File: src/rtl/fetch_unit_pkg.sv
// fetch_unit_pkg: shared state encodings, reset PC, and instruction-memory bounds for the fetch stage.
// Latency: n/a (types and constants only).
// Backpressure: n/a.
package fetch_unit_pkg;

  typedef enum logic [1:0] {
    FETCH_IDLE  = 2'd0,
    FETCH_FETCH = 2'd1,
    FETCH_BUF   = 2'd2
  } fetch_state_t;

  localparam logic [31:0] RESET_PC = 32'h0000_3000;
  localparam logic [31:0] IM_LO    = 32'h0000_3000;
  localparam logic [31:0] IM_HI    = 32'h0000_6FFC;

  // One fetched instruction together with its PC and fetch-error flag.
  typedef struct packed {
    logic [31:0] pc;
    logic [31:0] instr;
    logic        adel;
  } fetch_ent_t;

  // Misaligned, or outside the instruction memory window.
  function automatic logic addr_err(input logic [31:0] a);
    return (a[1:0] != 2'b00) || (a < IM_LO) || (a > IM_HI);
  endfunction

endpackage

File: src/rtl/fetch_unit_if.sv
// fetch_unit_if: instruction-memory request/ack bus between the fetch stage and instruction memory.
// Latency: ack may come in the same cycle as req, or any number of cycles later.
// Backpressure: memory withholds ack; addr is held stable until ack arrives.
interface fetch_unit_if;
  logic        im_req;
  logic [31:0] im_addr;
  logic        im_ack;
  logic [31:0] im_rdata;

  modport master (output im_req, output im_addr, input im_ack, input im_rdata);
  modport slave  (input im_req, input im_addr, output im_ack, output im_rdata);
endinterface

File: src/rtl/fetch_unit_if_id_reg.sv
// if_id_reg: IF/ID pipeline register holding pc_d, instr_d, valid_d and adel_d.
// Latency: one edge from ld to outputs.
// Backpressure: holds its contents whenever ld is low.
module if_id_reg
  import fetch_unit_pkg::*;
(
  input  logic        clk,
  input  logic        reset,
  input  logic        ld,
  input  fetch_ent_t  d,
  output logic [31:0] pc_d,
  output logic [31:0] instr_d,
  output logic        valid_d,
  output logic        adel_d
);

  // Load on ld; once valid it stays valid, since D never takes a bubble.
  always_ff @(posedge clk or posedge reset) begin
    if (reset) begin
      pc_d    <= '0;
      instr_d <= '0;
      valid_d <= 1'b0;
      adel_d  <= 1'b0;
    end else if (ld) begin
      pc_d    <= d.pc;
      instr_d <= d.instr;
      valid_d <= 1'b1;
      adel_d  <= d.adel;
    end
  end

endmodule

File: src/rtl/fetch_unit.sv
// fetch_unit: F-stage PC, instruction-memory requester, one-entry skid buffer and IF/ID register.
// Latency: one edge from ack to instr_d; zero-wait memory gives one instruction per cycle.
// Backpressure: stall with ack parks the instruction in the skid buffer; fetch_busy reports wait states.
// Optional feature: define FETCH_ADEL_CHECK_EN to turn bad fetch addresses into a NOP with adel_d=1.
module fetch_unit
  import fetch_unit_pkg::*;
(
  input  logic              clk,
  input  logic              reset,
  input  logic [31:0]       npc,
  input  logic              stall,
  fetch_unit_if.master      im,
  output logic              fetch_busy,
  output logic [31:0]       pc_f,
  output logic [31:0]       pc_d,
  output logic [31:0]       instr_d,
  output logic              valid_d,
  output logic              adel_d
);

`ifdef FETCH_ADEL_CHECK_EN
  localparam bit ADEL_EN = 1'b1;
`else
  localparam bit ADEL_EN = 1'b0;
`endif

  fetch_state_t state;
  logic [31:0]  pc_q;
  logic         req_q;
  fetch_ent_t   skid;

  logic         adel_f;
  logic         ack_eff;
  logic         ld_d;
  fetch_ent_t   f_ent;
  fetch_ent_t   d_in;

  // A bad address completes immediately as a NOP without touching memory.
  assign adel_f  = ADEL_EN && addr_err(pc_q);
  assign ack_eff = im.im_ack || adel_f;

  assign f_ent.pc    = pc_q;
  assign f_ent.instr = adel_f ? 32'h0000_0000 : im.im_rdata;
  assign f_ent.adel  = adel_f;

  assign ld_d = !stall && (((state == FETCH_FETCH) && ack_eff) || (state == FETCH_BUF));
  assign d_in = (state == FETCH_BUF) ? skid : f_ent;

  assign fetch_busy = (state == FETCH_IDLE) || ((state == FETCH_FETCH) && !ack_eff);
  assign im.im_req  = req_q;
  assign im.im_addr = pc_q;
  assign pc_f       = pc_q;

  // Fetch FSM: owns pc_f, the skid buffer and the registered memory request.
  always_ff @(posedge clk or posedge reset) begin
    if (reset) begin
      state <= FETCH_IDLE;
      pc_q  <= RESET_PC;
      req_q <= 1'b0;
      skid  <= '0;
    end else begin
      case (state)
        FETCH_IDLE: begin
          state <= FETCH_FETCH;
          req_q <= !(ADEL_EN && addr_err(pc_q));
        end
        FETCH_FETCH: begin
          if (ack_eff) begin
            if (stall) begin
              skid  <= f_ent;
              state <= FETCH_BUF;
              req_q <= 1'b0;
            end else begin
              pc_q  <= npc;
              req_q <= !(ADEL_EN && addr_err(npc));
            end
          end
        end
        FETCH_BUF: begin
          if (!stall) begin
            state <= FETCH_FETCH;
            pc_q  <= npc;
            req_q <= !(ADEL_EN && addr_err(npc));
          end
        end
        default: begin
          state <= FETCH_IDLE;
          req_q <= 1'b0;
        end
      endcase
    end
  end

  if_id_reg u_if_id_reg (
    .clk     (clk),
    .reset   (reset),
    .ld      (ld_d),
    .d       (d_in),
    .pc_d    (pc_d),
    .instr_d (instr_d),
    .valid_d (valid_d),
    .adel_d  (adel_d)
  );

endmodule

File: src/flat_wrapper.sv
// flat-port wrapper written by rule: the top's interface ports become plain ports
module fetch_unit_flat import fetch_unit_pkg::*;
  (clk, reset, npc, stall, fetch_busy, pc_f, pc_d, instr_d, valid_d, adel_d, im_im_req, im_im_addr, im_im_ack, im_im_rdata);
  fetch_unit_if im_i ();
  input  logic clk;
  input  logic reset;
  input  logic [31:0] npc;
  input  logic stall;
  output logic fetch_busy;
  output logic [31:0] pc_f;
  output logic [31:0] pc_d;
  output logic [31:0] instr_d;
  output logic valid_d;
  output logic adel_d;
  output wire logic [$bits(im_i.im_req)-1:0] im_im_req;
  output wire logic [$bits(im_i.im_addr)-1:0] im_im_addr;
  input wire logic [$bits(im_i.im_ack)-1:0] im_im_ack;
  input wire logic [$bits(im_i.im_rdata)-1:0] im_im_rdata;
  assign im_im_req = im_i.im_req;
  assign im_im_addr = im_i.im_addr;
  assign im_i.im_ack = im_im_ack;
  assign im_i.im_rdata = im_im_rdata;
  fetch_unit u_core (.clk(clk), .reset(reset), .npc(npc), .stall(stall), .im(im_i), .fetch_busy(fetch_busy), .pc_f(pc_f), .pc_d(pc_d), .instr_d(instr_d), .valid_d(valid_d), .adel_d(adel_d));
endmodule
File: config.mk
export PLATFORM = asap7
export DESIGN_NAME = fetch_unit_flat
export DESIGN_NICKNAME = d
export VERILOG_FILES = /design/src/rtl/fetch_unit_pkg.sv /design/src/rtl/fetch_unit_if.sv /design/src/rtl/fetch_unit_if_id_reg.sv /design/src/rtl/fetch_unit.sv /design/src/flat_wrapper.sv
export SDC_FILE = /design/constraint.sdc
export NUM_CORES = 1
export LEC_CHECK = 0
export ABC_AREA = 1
export BUFFER_PORTS_ARGS = -buffer_cell BUFx4_ASAP7_75t_R
export CORE_ASPECT_RATIO = 0.8
export CORE_MARGIN = 1
export CORE_UTILIZATION = 50
export CORNER = TC
export CTS_CLUSTER_DIAMETER = 25
export DETAILED_ROUTE_END_ITERATION = 8
export PLACE_DENSITY = 0.79
export SYNTH_ARGS = -nofsm -noshare
export SYNTH_HDL_FRONTEND = slang
export SYNTH_SLANG_ARGS = --single-unit
export TNS_END_PERCENT = 1
File: constraint.sdc
# times in ps, capacitances in fF
create_clock -name clk -period 820 [get_ports clk]
set_input_delay 164 -clock clk [delete_from_list [all_inputs] [get_ports clk]]
set_output_delay 164 -clock clk [all_outputs]
set_load 5 [all_outputs]
File: asap7_excerpts/config.mk
# Excerpt of asap7/config.mk
# The design's config.mk overrides what is set with ?=.
export DONT_USE_CELLS          = *x1p*_ASAP7* *xp*_ASAP7*
export DONT_USE_CELLS          += SDF* ICG*
export MIN_ROUTING_LAYER       ?= M2
export MIN_CLK_ROUTING_LAYER   ?= M4
export MAX_ROUTING_LAYER       ?= M7
File: asap7_excerpts/tech.lef
# Excerpt of asap7/lef/asap7_tech_1x_201209.lef
LAYER M2
  TYPE ROUTING ;
  DIRECTION HORIZONTAL ;
  WIDTH 0.018 ;
  PITCH 0.045 0.036 ;
END M2
LAYER M3
  TYPE ROUTING ;
  DIRECTION VERTICAL ;
  PITCH 0.036 ;
  WIDTH 0.018 ;
END M3
LAYER M4
  TYPE ROUTING ;
  DIRECTION HORIZONTAL ;
  PITCH 0.048 ;
  WIDTH 0.024 ;
END M4
LAYER M5
  TYPE ROUTING ;
  DIRECTION VERTICAL ;
  PITCH 0.048 ;
  WIDTH 0.024 ;
END M5
LAYER M6
  TYPE ROUTING ;
  DIRECTION HORIZONTAL ;
  PITCH 0.064 ;
  WIDTH 0.032 ;
END M6
LAYER M7
  TYPE ROUTING ;
  DIRECTION VERTICAL ;
  PITCH 0.064 ;
  WIDTH 0.032 ;
  TYPE ROUTING ;
  DIRECTION VERTICAL ;
END M7
# Excerpt of asap7/lef/asap7sc7p5t_28_R_1x_220121a.lef
SITE asap7sc7p5t
  CLASS CORE ;
  SIZE 0.054 BY 0.270 ;
END asap7sc7p5t
File: asap7_excerpts/setRC.tcl
# Excerpt of asap7/setRC.tcl
# Resistance in kohm and capacitance in fF, per um of wire. Final timing uses extracted values instead.
set_layer_rc -layer M2 -resistance 4.62311E-02 -capacitance 1.84542E-01
set_layer_rc -layer M3 -resistance 3.63251E-02 -capacitance 1.53955E-01
set_layer_rc -layer M4 -resistance 2.03083E-02 -capacitance 1.89434E-01
set_layer_rc -layer M5 -resistance 1.93005E-02 -capacitance 1.71593E-01
set_layer_rc -layer M6 -resistance 1.18619E-02 -capacitance 1.76146E-01
set_layer_rc -layer M7 -resistance 1.25311E-02 -capacitance 1.47030E-01
set_wire_rc -signal -resistance 3.23151E-02 -capacitance 1.73323E-01
set_wire_rc -clock -resistance 5.13971E-02 -capacitance 1.44549E-01
File: asap7_excerpts/cells.lib
/* Parts of the Liberty data used for synthesis and timing (excerpt, values as in the source). It
   holds, for a selection of cell families, the type with the most total area after synthesis of the
   first run. Some cells of the worst setup path after synthesis of the first run are included. Some
   of that path's arcs have their delay table, with only the index points near the path's slews and
   loads. Units and nominal conditions, the same in each file, are given once. Other cells,
   attributes and tables are omitted. */
/* asap7/lib/NLDM/asap7sc7p5t_AO_RVT_TT_nldm_211120.lib.gz */
library (asap7sc7p5t_AO_RVT_TT_nldm_211120) {
  delay_model : table_lookup;
  capacitive_load_unit (1,ff);
  leakage_power_unit : "1pW";
  time_unit : "1ps";
  voltage_unit : "1V";
  nom_temperature : 25;
  nom_voltage : 0.7;
  operating_conditions (PVT_0P7V_25C) {
    process : 1;
    temperature : 25;
    voltage : 0.7;
  }
  lu_table_template (delay_template_7x7_x1) {
    variable_1 : input_net_transition;
    variable_2 : total_output_net_capacitance;
  }
  cell (AOI21x1_ASAP7_75t_R) {
    area : 0.11664;
    pin (Y) {
      direction : output;
      function : "(!A1 * !B) + (!A2 * !B)";
      timing () {
        related_pin : "A1";
        timing_sense : negative_unate;
        timing_type : combinational;
        cell_rise (delay_template_7x7_x1) {
          index_1 ("5, 10");
          index_2 ("2.88, 5.76");
          values ( \
            "18.4167, 29.631", \
            "19.7324, 31.0021" \
          );
        }
      }
    }
    pin (A1) {
      direction : input;
      capacitance : 1.11252;
    }
    pin (A2) {
      direction : input;
      capacitance : 0.963289;
    }
    pin (B) {
      direction : input;
      capacitance : 1.13437;
    }
  }
}
/* asap7/lib/NLDM/asap7sc7p5t_INVBUF_RVT_TT_nldm_220122.lib.gz */
library (asap7sc7p5t_INVBUF_RVT_TT_nldm_211120) {
  lu_table_template (delay_template_7x7_x1) {
    variable_1 : input_net_transition;
    variable_2 : total_output_net_capacitance;
  }
  cell (BUFx2_ASAP7_75t_R) {
    area : 0.0729;
    pin (Y) {
      direction : output;
      function : "A";
      timing () {
        related_pin : "A";
        timing_sense : positive_unate;
        timing_type : combinational;
        cell_rise (delay_template_7x7_x1) {
          index_1 ("40, 80, 160");
          index_2 ("11.52, 23.04");
          values ( \
            "48.6769, 71.4952", \
            "56.2311, 79.1033", \
            "66.3408, 89.2373" \
          );
        }
      }
    }
    pin (A) {
      direction : input;
      capacitance : 0.534279;
    }
  }
  cell (INVx1_ASAP7_75t_R) {
    area : 0.04374;
    leakage_power () {
      value : 51.1588;
    }
    pin (Y) {
      direction : output;
      function : "!A";
    }
    pin (A) {
      direction : input;
      capacitance : 0.619928;
    }
  }
}
/* asap7/lib/NLDM/asap7sc7p5t_OA_RVT_TT_nldm_211120.lib.gz */
library (asap7sc7p5t_OA_RVT_TT_nldm_211120) {
  cell (OAI21x1_ASAP7_75t_R) {
    area : 0.11664;
    leakage_power () {
      value : 140.085;
    }
    pin (Y) {
      direction : output;
      function : "(!A1 * !A2) + (!B)";
    }
    pin (A1) {
      direction : input;
      capacitance : 1.1124;
    }
    pin (A2) {
      direction : input;
      capacitance : 0.952497;
    }
    pin (B) {
      direction : input;
      capacitance : 1.25069;
    }
  }
}
/* asap7/lib/NLDM/asap7sc7p5t_SEQ_RVT_TT_nldm_220123.lib */
library (asap7sc7p5t_SEQ_RVT_TT_nldm_220123) {
  cell (DFFASRHQNx1_ASAP7_75t_R) {
    area : 0.37908;
    leakage_power () {
      value : 288.555;
    }
    pin (QN) {
      direction : output;
      function : "IQN";
    }
    pin (CLK) {
      direction : input;
      capacitance : 0.462899;
    }
    pin (D) {
      direction : input;
      capacitance : 0.561679;
    }
    pin (RESETN) {
      direction : input;
      capacitance : 0.73979;
    }
    pin (SETN) {
      direction : input;
      capacitance : 1.07945;
    }
    ff (IQN,IQNN) {
      clear : "!SETN";
      clocked_on : "CLK";
      next_state : "!D";
      preset : "!RESETN";
    }
  }
}
# Yosys cells after proc, flatten, opt, wreduce, memory -nomap -nowiden
# Index checks and enable logic that the tools add are counted.
# word_totals
out_inout_bits	132
mem_count	0
rom_bits	0
ramBits	0
latch_bits	0
register_bits	165
# op_classes
mux	12
n_reduce_logical	13
n_lt_le_gt_ge	0
n_div	0
n_shift	0
mul	0
n_eq_ne	5
n_bitwise	0
addsub	0
# ops
operator	n
65-bit 2-to-1 mux	1
32-bit 2-to-1 mux	2
32-bit one-hot mux with 2 select lines	1
2-bit 2-to-1 mux	3
2-bit inequality test, second input constant	3
2-bit one-hot mux with 3 select lines	1
3-bit AND reduction	2
2-bit AND reduction	2
1-bit logical AND	3
1-bit 2-to-1 mux	3
1-bit one-hot mux with 3 select lines	1
2-bit by 1-bit == test with 1-bit output, second input constant	1
2-bit == test, second input constant	1
1-bit logical NOT	2
2-bit logical NOT	1
1-bit logical OR	2
2-bit nonzero test	1

# Logic depth before layout (Yosys ltp)
# Gate-level depths: netlist of the first run.
# logic_depth
depth_word	4
ltp_mapped	8
ltp_nobuf	5

# By module
# Synthesis of the first run repeated with hierarchy kept, for this count alone.
# hier_totals
cells_unflattened	943
hier_area_um2	140.580
# by_module_without_submodules
mod	cells_per_inst	area_per_inst_um2	instances
fetch_unit	663	96.870	1
if_id_reg	280	43.711	1

# Least setup slack after synthesis of the first run
# OpenSTA, ideal clock, no wires.
# synth_path
kind	input to output
start	input port im_im_ack
end	output port fetch_busy
t_arrival_ps	237.7
cell_stages	2
setup_slack_ps	418.3
required_ps	656.0
cell_sequence	AOI21x1 > BUFx2
# synth_between
elab_chain_cells	3
# synth_lines
item	line_no	text
start, declared	flat_wrapper.sv:17	input wire logic [$bits(im_i.im_ack)-1:0] im_im_ack;
1-bit logical NOT	fetch_unit.sv:49	assign fetch_busy = (state == FETCH_IDLE) || ((state == FETCH_FETCH) && !ack_eff);
1-bit logical AND	fetch_unit.sv:49	
1-bit logical OR	fetch_unit.sv:49	
end, declared	flat_wrapper.sv:9	output logic fetch_busy;
# No other way between the ends.

# Worst setup path in the final report of the first run
# layout_path
start	register u_core.state[1]
end	output port fetch_busy
# layout_between
elab_chain_cells	3
word_cells_on_any_way	4
classes_between	1 x eq/ne; 3 x reduce/logical
# layout_lines
item	line_no	text
start, declared	fetch_unit.sv:27	fetch_state_t state;
start signal, assigned	fetch_unit.sv:57	state <= FETCH_IDLE;
start signal, assigned	fetch_unit.sv:64	state <= FETCH_FETCH;
start signal, assigned	fetch_unit.sv:71	state <= FETCH_BUF;
2-bit by 1-bit == test with 1-bit output	fetch_unit.sv:49	
1-bit logical AND	fetch_unit.sv:49	
1-bit logical OR (*)	fetch_unit.sv:49	
# Every way passes the cells marked *; elsewhere a longest branch is shown, timed or not.

# Use of the excerpt's cells after synthesis of the first run
# synth_cells_by_type
cell_type	n	area_um2
DFFASRHQNx1	164	62.169
OAI21x1	387	45.140
INVx1	230	10.060
BUFx2	82	5.978
AOI21x1	2	0.233
types not in the excerpt (11)	99	8.835
total	964	132.416

# Worst setup path after synthesis of the first run, arc by arc
# OpenSTA, ideal clock, no wires.
# synth_path_start
kind	input to output
input_arrival_ps	164.0
# synth_path_arcs
cell_type	arc	edge_in_out	in_slew_ps	fanout	load_cap_fF	cell_delay_ps
AOI21x1	A1 to Y	fall to rise	0.0	7	3.84	20.8
BUFx2	A to Y	rise to rise	41.0	10	13.57	52.9
# synth_capture
t_arrival_ps	237.7
required_ps	656.0
setup_slack_ps	418.3

==> results.txt, run 1 <==
- Run status: finished clean
- Xor and xnor fraction of the mapped netlist area: 0%
* TritonCTS clock tree: done
- Largest family of logic cells by synthesized area: compound AO/OA/AOI/OAI gates
- The clock arrives with 6.41 ps of skew.
* Final slew viol count: 0
* First-pass GRT wire length: 4260 microns
- Prior to clock tree synthesis, the placed netlist has a worst setup slack of 342 ps.
- Via count of the first global-routing pass: 8490
- Top-level I/O count: 200
* Initial detailed-routing violation count: 258
- Nets@finish: 1323
* Total routing usage reported by global routing: 9.67%
- By count the netlist is led by OAI21x1, INVx1, DFFASRHQNx1, BUFx2, NAND2x1.
- Power density normalized to cell area: 6170 mW/mm^2
* Compound-cell area share of the yosys netlist: 34.3%
- Clock Pin Slew Worst Setup and Hold Paths: 17 ps
- The synthesized netlist contains 16 unique library cells.
- Of the total synthesized cell area, the portion taken by full adders, half adders and majority gates is 0%.
- Final worst path period share: 61.2%
* Top-area cell type share of the netlist area: 47.0%
- Dominant cell by count in the synthesized netlist: OAI21x1
- Reg area: 62.2 sq um
- The largest total area in the synthesized netlist belongs to DFFASRHQNx1.
- STA puts the critical path data arrival time at 338 ps.
* Critical Path End Type: output port
- The number of antenna diodes in the final layout is 0.
* Max Buffers Root-to-Sink: 2
- Top routing layer in use: M5
* List of cells traversed by the critical path: BUFx3 > INVx2 > AOI21x1 > BUFx4
* Number of standard-cell rows in the floorplan: 53
- The min-delay analysis places its worst path in the category reg2reg.
* Largest net degree at the start of global routing: 103
- Final Power: 998 uW
- Timing-limited maximum frequency: 1990 MHz
- Number of setup buffers added after CTS: 0
- Sum of negative setup slack: 0 ps
- After synthesis the netlist holds a flip-flop and latch count of 164.
- After clock tree synthesis, the flow added hold-fix buffers numbering 0.
* Die span in y: 16.6 microns
- Final weighted congestion of routability-driven global placement: 0.548
- Post-Synthesis Mean Instance Area: 0.137 sq um
- Post-synthesis instance total: 964
- Subtracting the final worst setup slack from the clock period gives 502 ps.
- For this run the aggregate overflow at the end of global routing stands at 0.
- Core region area: 260 sq um
* Footprint of the multi-input gates: 52.3 sq um
- At the pin with the least slew margin, the transition time is 287 ps.
- The most used flip-flop cell after synthesis is DFFASRHQNx1.
- The finished cells cover 162 sq um.
* Number of DRC violations after detailed routing: 0
- Summing every instance area after synthesis gives 132 sq um.
- The worst setup path is of the reg2out kind.
- In this run the tightest slew margin relative to its limit is 10.2%.
* Filler Cell Count: 1343
- Once the clock tree was built, the resizer swapped 0 gates to a different size.
* DR WL/cell: 1.90 microns
- Summing the areas of all and, or, nand and nor instances in the mapped netlist gives 5.24% of the synthesized area.
- Slowest cell on the critical path: BUFx3
- In this run the worst path has a maximum fanout of 37.
* WL final: 2620 microns
* Sequential element share of the synthesized area: 47.0%
- Setup repair after global routing left no endpoint under its margin.
* Leading post-synthesis cells by cell area: DFFASRHQNx1, OAI21x1, INVx1
* Wire length on M4: 315 microns
* Total via count in the routed design: 9201
* Antenna-violating nets left: 0
- Yosys warnings: 1
* Post-DP HPWL: 1720 microns
- Leakage power total: 104 nW
- CTS root buf: BUFx4
- Count of maximum capacitance violations: 0
* Crit-path max cell delay: 75 ps
- Fraction of final layout cells sized beyond drive strength 1: 19.4%
* CP required: 656 ps
* # H-tree levels: 4
- Across the VDD grid, the largest voltage drop is 1.73 mV.
* M3 Routed Length: 1270 microns
* Die extent in x: 20.2 microns
* Critical path launch point type: register
- Dpl cell area: 157 sq um
- In this run, CTS created clock tree buffers numbering 17.
* Via/cell ratio: 6.70
- Insertion delay to the later sink of the worst-skew pair: 87 ps
* M2 wire length: 946 microns
- Setup violations remaining at the end of the flow were counted as 0.
- Setup WS post-layout: 318 ps
* Share of async-settable or async-resettable flops after synthesis: 100%
- Pre-Repair DR Iteration Count: 5
- CTS Sinks: 164
* Final hold violations: 0
- The die covers 334 sq um.
- Share of the core filled with cells in the final layout: 62.2%
- Number of buffers added on ports: 198
* Effective utilization at floorplan: 51.0%
- Compared with the post-synthesis result, the final layout area differs by 22.0%.
## metal layers
layer,vias to the layer above,global-route usage [%]
M1,3376,-
M2,5084,23.4
M3,626,18.5
M4,115,3.36
M5,0,2.49
M6,0,0
M7,-,0
## cell families (layout without fill, tap and decap cells)
logic type | count (synthesis) | in the layout
simple gates | 77 | 77
buf+inv | 332 | 472
compound gates | 389 | 389
flops | 164 | 164
other cells | 2 | 165
## final timing paths
kind / from / endpoint / slack, ps / depth (start not counted)
hold / removal: u_core.u_if_id_reg.valid_d / u_core.u_if_id_reg.valid_d / 57 / 1
setup reg to reg: u_core.state[1] / u_core.im.im_addr[5] / 348 / 6
min in group asynchronous: reset / u_core.u_if_id_reg.instr_d[2] / 122 / 2
hold reg to reg: u_core.u_if_id_reg.valid_d / u_core.u_if_id_reg.valid_d / 57 / 1
max in group asynchronous: reset / u_core.u_if_id_reg.instr_d[23] / 510 / 3
setup / recovery: u_core.state[1] / fetch_busy / 318 / 4
## power breakdown
part / total, mW / switching [mW] / internal [mW]
logic: 0.469 / 0.304 / 0.165
clock network: 0.197 / 0.0985 / 0.0982
registers: 0.332 / 0.0329 / 0.299
total: 0.998 / 0.436 / 0.562
## layout make-up
class                   instances  area share (%)
clock inverters                13           0.911
clock buffers                  18            2.19
flip-flops and latches        164            38.5
inverters                     232            6.34
well taps                     106            1.91
tie cells                     165            4.47
multi-input cells             466            32.4
repair buffers                209            13.3
## cell usage in the layout (no fill, tap or decap)
cell type	Yosys	layout
TIEHIx1	1	164
INVx4	0	4
INVx5	0	1
INVx6	0	4
INVx1	230	228
BUFx8	0	1
TIELOx1	1	1
INVx2	2	2
NAND2x2	1	1
AOI21x1	2	2
NAND3x1	2	2
NAND2x1	72	72
BUFx4	0	199
BUFx6f	0	4
INVx3	0	5
CKINVDCx6p67	0	1
NOR2x1	1	1
AND2x2	1	1
BUFx3	14	6
BUFx10	0	17
OAI21x1	387	387
DFFASRHQNx1	164	164
## state kept, by name, summed over array words and instances, names as in the netlist
signal and flops:
u_core.u_if_id_reg.pc_d 32, u_core.skid 64, u_core.u_if_id_reg.valid_d 1, u_core.im.im_addr 32
u_core.u_if_id_reg.instr_d 32, u_core.im.im_req 1, u_core.state 2
## stage by stage
step / std cells / hold slack [ps]
final: 1373 / 56.7
after global routing: 1373 / 58.6
after CTS: 1373 / 56.7
after detailed placement: 1342 / 55.9
after global placement: 1342 / 56.2
after floorplan: 1127 / 53.9
## critical path: cells and delay by family, from the launching register on
| kind | cells | cell delay (ps) |
|---|---|---|
| AOI/OAI and AO/OA | 1 | 31 |
| DFF | 1 | 60 |
| buffers and inverters | 3 | 157 |
No activity file was read; power rests on OpenSTA's default activity.
==> run 2, diff against run 1 <==
--- a/config.mk
+++ b/config.mk
@@ -13,7 +13,7 @@
 export CORNER = TC
 export CTS_CLUSTER_DIAMETER = 25
 export DETAILED_ROUTE_END_ITERATION = 8
-export PLACE_DENSITY = 0.79
+export PLACE_DENSITY = 0.82
 export SYNTH_ARGS = -nofsm -noshare
 export SYNTH_HDL_FRONTEND = slang
 export SYNTH_SLANG_ARGS = --single-unit
==> constraint.sdc (replaced) <==
# times in ps, capacitances in fF
create_clock -name clk -period 430 [get_ports clk]
set_input_delay 86 -clock clk [delete_from_list [all_inputs] [get_ports clk]]
set_output_delay 86 -clock clk [all_outputs]
set_load 5 [all_outputs]
==> run 2 against run 1 <==
  * Clock skew shrank 0.89 ps
  * Critical path depth decreased by 1
  * Worst setup slack got worse by 280 ps
  * Via count rose by 0.45%
  * Critical path type unchanged
  * Largest power group unchanged
==> results.txt, run 2 (same netlist as run 1, synthesis figures left out) <==
- Capture point of the critical path: fetch_busy
* Max Buffers Root-to-Sink: 2 (unchanged)
- Compared with the post-synthesis result, the final layout area differs by 22.6%.
- The clock sink total was 164 (unchanged).
* Aggregate global routing overflow: 0 (unchanged)
- The cell depth of the worst flop-to-flop path was 5 (-1).
- The final-report setup violation count is 0 (unchanged).
- Commonest non-fill, non-tap cell in the layout: OAI21x1
- The root buffer cell chosen for the clock tree is BUFx4.
- The die outline height came to 16.6 microns (unchanged).
- Die footprint: 334 sq um (unchanged)
* Slew at the pin with the worst max-slew slack: 181 ps (-107 ps)
- Worst reg-to-reg setup slack: 102 ps (-245 ps)
- The post-cts hold buffer count came to 0 (unchanged).
- For the finished layout, the period the worst path requires is 390 ps.
* RSZ-0062 raised after global routing: false
- Nets@finish: 1329 (+0.45%)
- The row count came to 53 (unchanged).
* Leakage power total: 105 nW (+1.1%)
- Critical Path End Type: output port
- Endpoint of the worst-slack reg-to-reg timing path: u_core.im.im_addr[31]
- The top fanout value on the critical path is 10 (-73%).
- The largest individual stage delay along the critical path comes from the cell DFFASRHQNx1.
* M2 wire length: 949 microns (+0.32%)
- Clock Pin Slew Worst Setup and Hold Paths: 18 ps (about the same)
- Effective utilization at floorplan: 51.0% (unchanged)
* Num CTS Buffers: 17 (unchanged)
- Class of the most critical setup path: reg2out
* Total routing usage reported by global routing: 9.81% (+0.14 points)
- The pin count of the biggest net entering global routing came to 98 (-4.9%).
- The path class of the tightest hold or removal check is in2reg.
- Top-level I/O count: 200 (unchanged)
- The highest ir drop seen on vdd is 3.42 mV (+98%).
* Final slew viol count: 0 (unchanged)
- The count of inserted antenna diode cells was 0 (unchanged).
* Post-DP HPWL: 1760 microns (+2.5%)
* Antenna-violating nets left: 0 (unchanged)
* Die extent in x: 20.2 microns (unchanged)
- # H-tree levels: 4 (unchanged)
* Wire length on M4: 349 microns (+11%)
* Critical R2R Launch: u_core.state[1]
- Final hold violations: 0 (unchanged)
- Crit-path max cell delay: 90 ps (+15 ps)
- The first-pass iteration count of the detailed router was 4 (-1).
- The average wire per cell in the routed design came to 1.92 microns (+0.90%).
- STA classifies the critical path startpoint as a register.
- Insertion delay to the later sink of the worst-skew pair: 84 ps (-3 ps)
- TritonCTS clock tree: done
- The top cell types in the final layout, fill and taps aside, are OAI21x1, INVx1, BUFx4.
* Worst setup timing slack at the placement stage: 102 ps (-240 ps)
- Fraction of final layout cells sized beyond drive strength 1: 19.8% (+0.38 points)
- Total via count in the routed design: 9242 (+0.45%)
- List of cells traversed by the critical path: INVx3 > AOI21x1 > BUFx4
- Count of maximum capacitance violations: 0 (unchanged)
* Power density normalized to cell area: 11700 mW/mm^2 (+90%)
- Number of buffers added on ports: 198 (unchanged)
* Sum of negative setup slack: 0 ps (unchanged)
* CP required: 344 ps (-312 ps)
* Via/cell ratio: 6.70 (about the same)
- The post-detailed-routing wire length was 2650 microns (+1.3%).
- The final core utilization came to 62.5% (+0.29 points).
- In the finished design, the share of the clock period the worst path needs comes to 90.6%.
* Arr. time, crit path: 304 ps (-34 ps)
- The run finished with clean final reports.
- Setup WS post-layout: 40.4 ps (-278 ps)
- For this run, the top clock speed supported by timing is 2570 MHz.
- Number of DRC violations after detailed routing: 0 (unchanged)
- The core box area came to 260 sq um (unchanged).
* Top register by number of flip-flops: u_core.skid
* Crit path launch: u_core.state[0]
* Final Non-Filler Cells: 1379 (+0.44%)
- The number of cells upsized or downsized after cts is 0 (unchanged).
- Inst Count DP: 1348 (+0.45%)
- Headroom to the max-slew limit: 43.5% (+33 points)
* Via count of the first global-routing pass: 8659 (+2.0%)
* Clock skew: 5.52 ps (-0.892 ps)
- The routability-driven placement congestion ratio is 0.551 (+0.53%).
- Number of setup buffers added after CTS: 0 (unchanged)
- First-pass GRT wire length: 4350 microns (+2.0%)
- M3 Routed Length: 1280 microns (+1.3%)
- Flip-flop count of the largest register, all copies and words added: 64 (unchanged)
- The starting DRC count in detailed routing is 194 (-25%).
## run 2: cell count changes in the layout (fill, tap and decap cells not counted), moves of 2 or more
cell | before | now
BUFx3 | 6 | 8
BUFx2 | 0 | 2
INVx6 | 4 | 1
BUFx6f | 4 | 8
## run 2: per-stage QoR
stage	hold slack (ps)	power (mW)	area, sq um
floorplan	53.9	1.32	140
global placement	56.1	1.53	157
detailed placement	57.3	1.55	157
CTS	23.6	1.92	162
global route	20.1	1.97	162
finish	25.3	1.91	162
## run 2: critical path: cells and delay by family, from the launching register on
family / cells / cell delay [ps]
compound gates: 1 / 55
buf+inv: 2 / 71
flops: 1 / 90
## run 2: worst min-delay path by stage
| stage | from | endpoint | cells after the start |
|---|---|---|---|
| after global placement | u_core.u_if_id_reg.valid_d | u_core.u_if_id_reg.valid_d | 1 |
| final | npc[15] | u_core.im.im_addr[15] | 3 |
| after floorplan | u_core.u_if_id_reg.valid_d | u_core.u_if_id_reg.valid_d | 1 |
| after global routing | npc[26] | u_core.im.im_addr[26] | 3 |
| after CTS | npc[15] | u_core.im.im_addr[15] | 3 |
| after detailed placement | u_core.u_if_id_reg.valid_d | u_core.u_if_id_reg.valid_d | 1 |
## run 2: power by group
| group | internal (mW) | switching, mW | leakage (nW) | total (mW) |
|---|---|---|---|---|
| clock | 0.196 | 0.178 | 6.78 | 0.374 |
| combinational | 0.315 | 0.582 | 70.7 | 0.897 |
| sequential | 0.571 | 0.0641 | 27.5 | 0.635 |
| total | 1.08 | 0.824 | 105 | 1.91 |
## run 2: final cells by class
type / count / area (sq um)
fill: 1328 / 97.3
sequential: 164 / 62.2
multi-input combinational: 466 / 52.3
timing repair buffer: 215 / 22.3
inverter: 232 / 10.2
tie: 165 / 7.22
clock buffer: 21 / 3.89
tap: 106 / 3.09
clock inverter: 10 / 1.11
## run 2: metal layers
layer | GRT usage, % | up-vias | part of all wire (%)
M1 | - | 3388 | -
M2 | 23.3 | 5104 | 36
M3 | 19.2 | 649 | 48
M4 | 4.00 | 99 | 13
M5 | 1.84 | 2 | 2.5
M6 | 0 | 0 | 0
M7 | 0 | - | 0
==> run 3, diff against run 2 <==
--- a/config.mk
+++ b/config.mk
@@ -9,11 +9,12 @@
 export BUFFER_PORTS_ARGS = -buffer_cell BUFx4_ASAP7_75t_R
 export CORE_ASPECT_RATIO = 0.8
 export CORE_MARGIN = 1
-export CORE_UTILIZATION = 50
+export CORE_UTILIZATION = 51
 export CORNER = TC
 export CTS_CLUSTER_DIAMETER = 25
 export DETAILED_ROUTE_END_ITERATION = 8
-export PLACE_DENSITY = 0.82
+export PLACE_DENSITY = 0.83
+export REMOVE_ABC_BUFFERS = 1
 export SYNTH_ARGS = -nofsm -noshare
 export SYNTH_HDL_FRONTEND = slang
 export SYNTH_SLANG_ARGS = --single-unit
==> run 3 against run 2 <==
  * Sequential cell count stayed put
  * First-iteration DRC count is 1.0% higher
  * Combinational power hardly changed
  * Utilization is 0.82 points higher
  * Clock-buffer cell count is 1 lower
  * Worst setup slack worse by 2.1 ps
  * Final cell count hardly changed
  * Die area is 1.7% lower
  * Sequential share of layout area is 0.16 points lower
  * Register-to-register slack worse by 64 ps
  * Clock skew is 1.1 ps higher
  * Via count is 1.4% lower
  * Critical endpoint is now u_core.skid[22]
  * Largest power group unchanged
==> results.txt, run 3 (same netlist as run 1, synthesis figures left out) <==
- The run finished with clean final reports.
* Total via count in the routed design: 9111 (-1.4%)
- The starting density of the core was 51.5% (+0.46 points).
- The final number of max-transition violations is 0 (unchanged).
- Max Buffers Root-to-Sink: 2 (unchanged)
- Global-route M2 utilization: 24.9% (+1.6 points)
- NetSw: 834 uW (+1.2%)
- Top-level I/O count: 200 (unchanged)
- Worst setup timing slack at the placement stage: 96.4 ps (-5.51 ps)
* Antenna-violating nets left: 0 (unchanged)
* Via count of the first global-routing pass: 8641 (-0.21%)
* CTS Sinks: 164 (unchanged)
- Global-route layer with the greatest usage: M2
* M4 Usage GRT: 3.85% (-0.15 points)
- The tightest min-delay check is of the in2reg type.
- The residual DRC count came to 0 (unchanged).
- The internal power is 1.08 mW (-0.34%).
- Die extent in x: 20.0 microns (-0.89%)
* Area growth from synthesis to layout: 23.1%
- Largest net degree at the start of global routing: 130 (+33%)
* Fraction of final layout cells sized beyond drive strength 1: 19.9% (+0.063 points)
* M3 Routed Length: 1250 microns (-3.0%)
- Number of setup buffers added after CTS: 0 (unchanged)
- The worst-skew pair later-pin latency was 86 ps (+2 ps).
* Number of failing setup endpoints in the final timing report: 0 (unchanged)
* Arr. time, crit path: 463 ps (+160 ps)
- The M3 track demand over resource in global routing came to 19.3% (+0.15 points).
* Num CTS Buffers: 17 (unchanged)
* Leakage power total: 106 nW (+0.58%)
- Critical Path End Type: register
- u_core.skid holds more flip-flops than any other register.
- Post-DP HPWL: 1740 microns (-1.0%)
- Critical path launch point type: register
* Timing-limited maximum frequency: 2550 MHz (-0.53%)
- The core box area was 257 sq um (-0.89%).
* Aggregate global routing overflow: 0 (unchanged)
- The post-detailed-routing wire length came to 2630 microns (-0.68%).
* Leading cell types in the layout, fill and taps excluded: OAI21x1, INVx1, BUFx4
- The max-cap violation count was 0 (unchanged).
- The switching share of power is 43.6% (+0.36 points).
- The final worst clock skew was 6.63 ps (+1.11 ps).
* Number of cells traversed by the worst hold path: 3 (unchanged)
* Portion of total power attributed to sequential cells: 33.3% (about the same)
- The number of flip-flops under the largest register name is 64 (unchanged).
- The detail-routed via count per cell came to 6.60 (-1.5%).
- The aggregate global-route resource usage was 10.2% (+0.36 points).
* DR WL/cell: 1.91 microns (-0.75%)
- Worst reg2reg path depth: 6 (+1)
- The final core utilization was 63.3% (+0.82 points).
- The row count was 53 (unchanged).
- The worst setup path is of the reg2reg kind.
- Number of diodes: 0 (unchanged)
* Final hold violations: 0 (unchanged)
- Clock Pin Slew Worst Setup and Hold Paths: 19 ps (+2 ps)
- The tree is rooted in a BUFx4.
* Die span in y: 16.4 microns (-0.86%)
* Headroom to the max-slew limit: 9.66% (-34 points)
- M2 wire length: 977 microns (+3.0%)
- The global-route wire length before repair was 4350 microns (about the same).
- The routability-driven placement congestion ratio is 0.539 (-2.2%).
- Leaving out fill and tap cells, the most frequent cell in the layout is OAI21x1.
- RSZ-0062 raised after global routing: false
- The number of cells upsized or downsized after cts was 0 (unchanged).
* TritonCTS clock tree: done
* # H-tree levels: 4 (unchanged)
* Power density normalized to cell area: 11700 mW/mm^2 (-0.11%)
* Cts-stage hold buffer count: 0 (unchanged)
- Post-layout min period: 392 ps (+2.09 ps)
- Clock share of power: 19.9% (+0.3 points)
- The data required time at the worst endpoint was 502 ps (+158 ps).
- The first-pass iteration count of the detailed router was 3 (-1).
* Slew at the pin with the worst max-slew slack: 289 ps (+108 ps)
* Number of buffers added on ports: 198 (unchanged)
- The starting DRC count in detailed routing is 196 (+1.0%).
- The M4 wirelength from detailed routing came to 330 microns (-5.4%).
- The total of fill cells in the finished design came to 1294 (-2.6%).
* Setup WS post-layout: 38.3 ps (-2.09 ps)
- The total number of nets in the final design is 1329 (unchanged).
- Final worst path period share: 91.1% (+0.49 points)
* Die footprint: 328 sq um (-1.7%)
* Logic gate share of total power: 46.9% (-0.2 points)
- The highest ir drop seen on vdd was 3.63 mV (+6.1%).
- Largest fanout of any net on the critical path: 129 (+119)
==> run 3: final timing paths <==
kind                                             from                       endpoint  slack (ps)
min                                           npc[23]          u_core.im.im_addr[23]          24
max reg2reg                           u_core.state[1]                u_core.skid[22]          38
max                                   u_core.state[1]                u_core.skid[22]          38
min in group asynchronous                       reset  u_core.u_if_id_reg.instr_d[8]          38
min reg2reg                u_core.u_if_id_reg.valid_d     u_core.u_if_id_reg.valid_d          55
max in group asynchronous                       reset    u_core.u_if_id_reg.pc_d[17]         277
==> run 3: cell type report <==
type	count	area, sq um	area share (%)
clock inverter	12	1.81	1.11
tap	106	3.09	1.90
multi-input combinational	466	52.3	32.1
tie	165	7.22	4.43
timing repair buffer	215	22.5	13.8
sequential	164	62.2	38.1
inverter	232	10.2	6.29
clock buffer	20	3.69	2.26
==> run 3: worst max-delay path, cell delays in order (launching register included) <==
cell         delay [ps]
DFFASRHQNx1         101
INVx2                37
NOR2x1               18
NAND2x1              17
BUFx24               43
NAND2x1              54
OAI21x1              19
==> run 3: through the flow <==
step	power, mW	hold slack [ps]	instances	TNS [ps]	instance area [sq um]
floorplan	1.31	53.9	1027	-142389	132
global placement	1.53	55.8	1348	0	157
detailed placement	1.55	55.6	1348	0	157
CTS	1.92	22.7	1380	0	163
global route	1.98	19.6	1380	0	163
finish	1.91	24.0	1380	0	163
==> run 3: routing by layer <==
metal  vias up  part of all wire (%)
M4         102                    13
M2        5007                    37
M7           -                     0
M6           0                     0
M3         613                    47
M1        3389                     -
M5           0                   3.0
==> run 3: power by group through the flow <==
stage / Combinational (mW) / Clock [mW] / Sequential, mW
6_report: 0.896 / 0.380 / 0.636
4_1_cts: 0.902 / 0.383 / 0.636
3_5_place_dp: 0.900 / 0 / 0.646
3_3_place_gp: 0.890 / 0 / 0.643
2_1_floorplan: 0.661 / 0 / 0.646
5_1_grt: 0.940 / 0.397 / 0.642
